==> src/rtl/wb_arbiter_pkg.sv <==
// Shared constants for the register-file writeback arbiter.
// Source indices name the fixed producers wired to the arbiter's request ports.
package wb_arbiter_pkg;

  // Fixed writeback producer slots; lower index wins under fixed priority
  localparam int WB_SRC_ALU = 0;
  localparam int WB_SRC_LSU = 1;
  localparam int WB_SRC_CSR = 2;

  // Default geometry matching the core's register file
  localparam int WB_N_SRC_DEFAULT  = 3;
  localparam int WB_ADDR_W_DEFAULT = 5;
  localparam int WB_DATA_W_DEFAULT = 32;

  // Width of grant_id and of the round-robin pointer (covers up to 8 sources)
  localparam int WB_IDX_W = 3;

  // Advance a source index by one, wrapping at n_src-1 back to zero
  function automatic logic [WB_IDX_W-1:0] wb_next_idx(
    input logic [WB_IDX_W-1:0] idx,
    input int                  n_src
  );
    if (idx == WB_IDX_W'(n_src - 1)) begin
      return '0;
    end
    return idx + WB_IDX_W'(1);
  endfunction

endpackage

==> src/rtl/wb_arbiter_rr_pick.sv <==
// Combinational N-way picker for the writeback arbiter.
// Searches req starting at ptr and wrapping, returning the first hit as a
// one-hot grant plus its encoded index. With ptr tied to zero this is a plain
// lowest-index-wins priority picker.
module wb_arbiter_rr_pick
  import wb_arbiter_pkg::*;
#(
  parameter int N     = WB_N_SRC_DEFAULT,
  parameter int IDX_W = WB_IDX_W
) (
  input  logic [N-1:0]     req,
  input  logic [IDX_W-1:0] ptr,
  output logic [N-1:0]     grant,
  output logic [IDX_W-1:0] grant_idx,
  output logic             any
);

  logic             hi_found;
  logic             lo_found;
  logic [IDX_W-1:0] hi_idx;
  logic [IDX_W-1:0] lo_idx;

  // First requester at or above ptr wins; otherwise wrap to the lowest requester
  always_comb begin
    hi_found = 1'b0;
    lo_found = 1'b0;
    hi_idx   = '0;
    lo_idx   = '0;
    for (int i = 0; i < N; i++) begin
      if (req[i] && !hi_found && (IDX_W'(i) >= ptr)) begin
        hi_found = 1'b1;
        hi_idx   = IDX_W'(i);
      end
      if (req[i] && !lo_found) begin
        lo_found = 1'b1;
        lo_idx   = IDX_W'(i);
      end
    end
    any       = hi_found | lo_found;
    grant_idx = hi_found ? hi_idx : lo_idx;
    grant     = any ? (N'(1) << grant_idx) : '0;
  end

endmodule

==> src/rtl/wb_arbiter.sv <==
// Register-file writeback arbiter: shares the single regfile write port among
// N_SRC valid/ready producers (ALU, load unit, CSR unit). One request is
// accepted per cycle and registered onto wr_addr/wr_data/wr_enable, so a
// transfer at posedge N is committed by the regfile at posedge N+1.
// Writes to x0 are accepted but discarded, flagged by a one-cycle x0_drop.
// Build option: define WB_RR_EN for round-robin arbitration; otherwise the
// lowest source index always wins and no pointer register is built.
module wb_arbiter
  import wb_arbiter_pkg::*;
#(
  parameter int N_SRC  = WB_N_SRC_DEFAULT,
  parameter int ADDR_W = WB_ADDR_W_DEFAULT,
  parameter int DATA_W = WB_DATA_W_DEFAULT
) (
  input  logic                    clk,
  input  logic                    reset,
  input  logic [N_SRC-1:0]        src_valid,
  output logic [N_SRC-1:0]        src_ready,
  input  logic [N_SRC*ADDR_W-1:0] src_addr,
  input  logic [N_SRC*DATA_W-1:0] src_data,
  input  logic                    wb_stall,
  output logic [ADDR_W-1:0]       wr_addr,
  output logic [DATA_W-1:0]       wr_data,
  output logic                    wr_enable,
  output logic [WB_IDX_W-1:0]     grant_id,
  output logic                    x0_drop
);

  logic [N_SRC-1:0]    pick_req;
  logic [N_SRC-1:0]    pick_grant;
  logic [WB_IDX_W-1:0] win_idx;
  logic                xfer;
  logic [WB_IDX_W-1:0] rr_ptr;
  logic [ADDR_W-1:0]   win_addr;
  logic [DATA_W-1:0]   win_data;

  // Nothing may be granted during reset or stall, so the picker sees no requests
  assign pick_req  = (reset || wb_stall) ? '0 : src_valid;
  assign src_ready = pick_grant;

  wb_arbiter_rr_pick #(
    .N     (N_SRC),
    .IDX_W (WB_IDX_W)
  ) u_pick (
    .req       (pick_req),
    .ptr       (rr_ptr),
    .grant     (pick_grant),
    .grant_idx (win_idx),
    .any       (xfer)
  );

  // Select the winning source's address and data from the packed request buses
  always_comb begin
    win_addr = '0;
    win_data = '0;
    for (int i = 0; i < N_SRC; i++) begin
      if (pick_grant[i]) begin
        win_addr = src_addr[i*ADDR_W +: ADDR_W];
        win_data = src_data[i*DATA_W +: DATA_W];
      end
    end
  end

`ifdef WB_RR_EN
  // Rotate the search start to just past the winner after every transfer
  always_ff @(posedge clk) begin
    if (reset) begin
      rr_ptr <= '0;
    end else if (xfer) begin
      rr_ptr <= wb_next_idx(win_idx, N_SRC);
    end
  end
`else
  assign rr_ptr = '0;
`endif

  // Register the accepted write; x0 targets are consumed without a regfile write
  always_ff @(posedge clk) begin
    if (reset) begin
      wr_enable <= 1'b0;
      wr_addr   <= '0;
      wr_data   <= '0;
      grant_id  <= '0;
      x0_drop   <= 1'b0;
    end else if (xfer) begin
      grant_id <= win_idx;
      if (win_addr != '0) begin
        wr_enable <= 1'b1;
        wr_addr   <= win_addr;
        wr_data   <= win_data;
        x0_drop   <= 1'b0;
      end else begin
        wr_enable <= 1'b0;
        x0_drop   <= 1'b1;
      end
    end else begin
      wr_enable <= 1'b0;
      x0_drop   <= 1'b0;
    end
  end

endmodule

==> config.mk <==
export PLATFORM = asap7
export DESIGN_NAME = wb_arbiter
export DESIGN_NICKNAME = d
export VERILOG_FILES = /design/src/rtl/wb_arbiter_pkg.sv /design/src/rtl/wb_arbiter_rr_pick.sv /design/src/rtl/wb_arbiter.sv
export SDC_FILE = /design/constraint.sdc
export NUM_CORES = 1
export LEC_CHECK = 0
export BUFFER_PORTS_ARGS = -buffer_cell BUFx2_ASAP7_75t_R
export CORE_UTILIZATION = 45
export CORNER = TC
export DETAILED_ROUTE_END_ITERATION = 7
export HOLD_SLACK_MARGIN = 3.0
export PLACE_DENSITY_LB_ADDON = 0.05
export SETUP_SLACK_MARGIN = 20.0
export SYNTH_ARGS = -nofsm -noshare
export SYNTH_HDL_FRONTEND = slang
export SYNTH_SLANG_ARGS = --single-unit
==> constraint.sdc <==
# times in ps, capacitances in fF
create_clock -name clk -period 310 [get_ports clk]
set_input_delay 15.5 -clock clk [delete_from_list [all_inputs] [get_ports clk]]
set_output_delay 15.5 -clock clk [all_outputs]
set_load 0.5 [all_outputs]
==> results.tsv, run 1 <==
stage	metric	value	unit
outcome	status	finished clean	
synth	syn_area_per_cell	0.130	um^2
hold_path	hp-start	src_valid[1]	
setup_path	regToRegSetupSlack	189	ps
setup_path	crit_slowest_cell	AND4x2	
die	die_y	10.6	um
finish	layout_common_cells	175 x BUFx2, 44 x INVx1, 41 x DFFHQNx1, 37 x AO21x1, 33 x OA211x2	
setup_path	cp.required	361	ps
finish	final_cell_area	46.8	um^2
grt	grt_first_pass_wirelength	1.41	mm
hold_path	hold_depth	3	
detailed_routing	wl	923	um
synth	yosysTopAreaCellShare	36.0	%
setup_path	cp.arrival	306	ps
synth	ys.flop_type	DFFHQNx1	
grt	grt_usage	9.80	%
finish	nets	531	
die	die_area	112	um^2
clock_tree	numCtsBuffers	5	
timing	period_share	82.3	%
hold_path	min_path_type	input pin to register	
setup_path	crit_fanout	33	
clock_tree	insertion_delay	54	ps
clock_tree	cts_tree	done	
die	initial_core_util	46.5	%
detailed_routing	wl_per_cell	1.94	um
detailed_routing	route.m3.wl	400	um
synth	async_flop_share	0	%
detailed_routing	wl_m4	127	um
pwr	p_per_area	9070	nW/um^2
finish	antenna_cells	0	
pwr	p_leak	42.7	nW
timing	relSlewSlack	62.2	%
clock_tree	cts_htree_levels	2	
synth	synth-seq-cells	41	
clock_tree	cts_sinks	41	
synth	synth_area	33.2	um^2
timing	setup_violations	0	
timing	maxSlewViolCount	0	
synth	yosysUniqueCellTypes	30	
finish	syn_to_final_growth	40.8	%
setup_path	cp-start-kind	input pin	
die	die_width	10.6	um
finish	final_common_cell	BUFx2	
grt	grt_pass1_vias	3214	
pwr	peakVddDrop	3160	uV
clock_tree	clk_pin_slew	38	ps
placed_design	port-buffer-count	160	
grt	grt.overflow.total	0	
detailed_routing	wl_m2	304	um
die	num_io_pins	162	
die	rows	31	
clock_tree	cts_buffer_depth	2	
hold_path	worstHoldEndpoint	grant_id[0]	
setup_path	r2r-end	grant_id[1]	
placed_design	routabilityCongestion	0.528	
setup_path	crit_type	input pin to register	
die	core_area	71.4	um^2
detailed_routing	firstDrtPassIters	4	
setup_path	worstSetupEndpointType	register	
synth	yosys.area.top_type	DFFHQNx1	
grt	grt_start_max_net_pins	37	
timing	tns	0	ps
finish	final_layout_size_suffix_gt1_share	64.6	%
timing	fin_crit	255	ps
synth	synth-seq-area-share	36.0	%
detailed_routing	viasPerCell	6.80	
placed_design	dp_hpwl	684	um
detailed_routing	vias	3245	
synth	yosysWarnings	1	
detailed_routing	antenna_left	0	
timing	rsz0062_at_grt	false	
setup_path	r2r-start	grant_id[1]	
timing	hold_viol	0	
synth	postSynthCellCount	255	
flow_run	drv_cap	0	
clock_tree	cts-root-buf	BUFx2	
synth	synth_area_leaders	DFFHQNx1 36%, AO222x2 17%, OA211x2 12%	
timing	tightest_slew	121	ps
detailed_routing	drcViolationCount	0	
timing	finClkSkew	0	ps
setup_path	critical_path.cell_chain	BUFx2, BUFx2, INVx1, AND4x2, BUFx3, AOI21x1, BUFx3, AO21x1, OA211x2	
setup_path	cpPeakStageDelay	48	ps
timing	max_freq	3.92	GHz
detailed_routing	initialDrtViolationCount	119	
clock_tree	postCtsSetupBuffers	0	
setup_path	worstRegToRegCells	3	
placed_design	placed_area	45.1	um^2
synth	syn_nets	372	
where the power goes:
group          internal (mW)  switching [mW]  leakage, nW  total (mW)
clock network         0.0555          0.0541         1.27       0.110
registers              0.181         0.00511         9.23       0.186
logic                 0.0760          0.0530         32.2       0.129
total                  0.312           0.112         42.7       0.424
repair_timing:
| action | in CTS | in global routing |
|---|---|---|
| resized for setup | 0 | 0 |
| hold buffers | 10 | 0 |
| endpoints found under the hold margin | 7 | 0 |
worst max-delay path by stage:
stage	startpoint	end
2_1_floorplan	reset	wr_data[16]
3_3_place_gp	wb_stall	wr_data[29]
3_5_place_dp	reset	wr_data[2]
4_1_cts	wb_stall	wr_data[5]
5_1_grt	reset	wr_data[19]
6_report	wb_stall	wr_data[5]
cell type report:
type / instances / area [um^2]
Timing Repair Buffer: 177 / 13.1
Multi-Input combinational cell: 142 / 16.8
Clock inverter: 1 / 0.0729
Sequential cell: 41 / 12.0
Inverter: 46 / 2.07
Tie cell: 1 / 0.0437
Tap cell: 62 / 1.81
Fill cell: 429 / 24.6
Clock buffer: 7 / 0.919
worst max-delay path, delay by kind of cell:
family | cells | cell delay [ps]
AOI/OAI and AO/OA | 3 | 88
and+or+nand+nor | 1 | 48
buffers and inverters | 5 | 142
synthesized netlist by cell type, types with 3 or more instances:
cell,count
AND2x2,7
OA211x2,33
INVx1,44
AO21x1,37
NOR2x1,6
AO222x2,32
AO32x1,3
BUFx6f,3
AND3x1,4
OA21x2,3
BUFx2,18
DFFHQNx1,41
stage by stage:
step / std cells / hold WS [ps] / util [%] / power (mW) / setup slack [ps]
floorplan: 255 / 29.1 / - / 0.274 / 51.0
global placement: 459 / 44.2 / 63.1 / 0.319 / 24.0
detailed placement: 459 / 44.0 / 63.1 / 0.320 / 20.0
CTS: 477 / 4.78 / 65.5 / 0.426 / 63.7
global route: 477 / 4.42 / 65.5 / 0.437 / 57.1
finish: 477 / 6.83 / 65.5 / 0.424 / 54.8
routing by layer:
layer	global-route usage, %	part of all wire [%]	vias up
M3	17.9	43	230
M1	-	-	1276
M5	5.55	9.8	0
M2	19.1	33	1644
M7	0	0	-
M4	5.95	14	95
M6	0	0	0
kinds of logic after synthesis:
| kind of cell | count (synthesis) | share of synthesized area, % |
|---|---|---|
| other | 1 | 0.132 |
| buffers and inverters | 71 | 13.2 |
| AND/OR/NAND/NOR | 26 | 7.37 |
| AO/OA/AOI/OAI | 116 | 43.3 |
| flip-flops | 41 | 36.0 |
sequential cells by signal, summed over array words and instances, names as in the netlist:
register   flops
wr_data       32
wr_addr        5
wr_enable      1
grant_id       2
x0_drop        1
(Power assumes the default switching activity.)
==> run 2: changes to the inputs <==
Settings changed: CORE_UTILIZATION 45 to 41.
Clock period 310 ps to 224 ps, I/O delays scaled along.
==> run 2 against run 1 <==
Effect of this change:
- sequential cell count stayed put
- sequential power is 38% higher
- count of clock-buffer cells in the layout stayed put
- core utilization is 4.5 points lower
- cell count is 3.6% higher
- global-route usage is 0.51 points lower
- critical path type unchanged
- critical endpoint is now wr_data[22]
==> results.tsv, run 2 (synthesis results as in run 1) <==
stage	metric	value	unit
die	core_area	79.9	um^2
timing	rsz0062_at_grt	false	
placed_design	place_ws	-31.8	ps
pwr	peakVddDrop	4000	uV
setup_path	worstSetupEndpointType	register	
finish	post-route-util	61.0	%
setup_path	worst_path_most_repeated_cell	BUFx2	
clock_tree	numCtsBuffers	5	
die	die_area	121	um^2
timing	tns	0	ps
outcome	status	finished clean	
timing	hold_viol	0	
die	die_y	11	um
clock_tree	cts_tree	done	
finish	final_common_cell	BUFx2	
flow_run	drv_cap	0	
detailed_routing	wl_m2	319	um
timing	relSlewSlack	77.3	%
die	num_io_pins	162	
finish	largest_register_ff_count	32	
setup_path	cp.required	266	ps
timing	finClkSkew	0	ps
grt	grt.overflow.total	0	
die	die_width	11	um
die	initial_core_util	41.6	%
clock_tree	cts_buffer_depth	2	
clock_tree	cts-root-buf	BUFx2	
detailed_routing	wl_m4	109	um
placed_design	port-buffer-count	160	
pwr	p_leak	46.2	nW
grt	grt_pass1_vias	3385	
finish	antenna_cells	0	
clock_tree	clk_pin_slew	35	ps
hold_path	min_path_type	input pin to register	
placed_design	placed_area	47.1	um^2
detailed_routing	antenna_left	0	
setup_path	cp-start-kind	input pin	
timing	fin_hold_ws	4.50	ps
timing	period_share	91.3	%
timing	tightest_slew	72.7	ps
finish	final_layout_size_suffix_gt1_share	65.9	%
clock_tree	postCtsSetupBuffers	0	
detailed_routing	initialDrtViolationCount	93	
timing	worst_slack	19.6	ps
detailed_routing	firstDrtPassIters	2	
finish	final_cell_area	48.7	um^2
setup_path	crit_slowest_cell	AND4x2	
clock_tree	cts_sinks	41	
setup_path	cpPeakStageDelay	47	ps
timing	max_freq	4.89	GHz
setup_path	critical_path.cell_chain	BUFx2, BUFx2, INVx1, AND4x2, BUFx6f, AOI21x1, AND2x4, INVx6, OA211x2	
detailed_routing	route.m3.wl	410	um
placed_design	dp_hpwl	712	um
timing	maxSlewViolCount	0	
finish	regMostFlops	wr_data	
setup_path	crit_fanout	33	
setup_path	critPathBufInv	5	
grt	grt_usage	9.29	%
finish	syn_to_final_growth	46.7	%
detailed_routing	drcViolationCount	0	
detailed_routing	wl_per_cell	1.86	um
finish	layout_common_cells	174 x BUFx2, 44 x INVx1, 41 x DFFHQNx1, 37 x AO21x1, 33 x OA211x2	
pwr	p_per_area	12100	nW/um^2
finish	nets	545	
setup_path	crit_type	input pin to register	
clock_tree	insertion_delay	53	ps
die	rows	33	
timing	setup_violations	0	
setup_path	cp_top_family	buffers and inverters	
detailed_routing	vias	3311	
placed_design	routabilityCongestion	0.526	
grt	grt_start_max_net_pins	37	
finish	top_regs	wr_data x32, wr_addr x5, grant_id x2	
timing	fin_crit	204	ps
setup_path	cp.arrival	247	ps
grt	grt_first_pass_wirelength	1.47	mm
clock_tree	cts_htree_levels	2	
detailed_routing	wl	920	um
detailed_routing	viasPerCell	6.70	
-- run 2: cell count changes in the layout (fill, tap and decap cells not counted), sizes merged --
cell / change
BUF: +14
INV: -1
-- run 2: area by class of cell --
| cell class | instances | area, um^2 |
|---|---|---|
| tap | 66 | 1.92 |
| fill | 492 | 31.1 |
| timing repair buffer | 191 | 14.8 |
| multi-input combinational | 142 | 17.0 |
| clock buffer | 7 | 0.919 |
| inverter | 46 | 2.10 |
| tie | 1 | 0.0437 |
| sequential | 41 | 12.0 |
-- run 2: power breakdown --
part	total, mW	internal [mW]	switching, mW
clock	0.146	0.0751	0.0713
combinational	0.188	0.112	0.0755
sequential	0.257	0.250	0.00682
total	0.591	0.437	0.154
-- run 2: what timing repair did --
action	4_1_cts	5_1_grt
hold buffers	9	0
resized for setup	0	1
endpoints found under the setup margin	0	20
hold endpoints to repair	7	0
-- run 2: through the flow --
step / power, mW / std cells
final: 0.591 / 494
after global routing: 0.611 / 494
after CTS: 0.593 / 494
after detailed placement: 0.453 / 478
after global placement: 0.452 / 478
after floorplan: 0.382 / 255
-- run 2: worst min-delay path, cell delays in order --
cell and delay [ps]:
BUFx2 13, BUFx2 21, BUFx3 22, AOI21x1 9
-- run 2: final timing paths --
kind / to / startpoint / cells past startpoint / slack (ps)
max: wr_data[22] / wb_stall / 9 / 20
max reg2reg: grant_id[1] / grant_id[1] / 4 / 83
min: wr_addr[0] / reset / 4 / 5
min reg2reg: wr_addr[0] / wr_addr[0] / 3 / 69
-- run 2: routing by layer --
metal	vias up	track usage (%)	share of wire [%]
M7	-	0	0
M6	0	0	0
M5	0	4.77	8.8
M4	99	4.43	12
M3	241	18.3	45
M2	1668	18.1	35
M1	1303	-	-
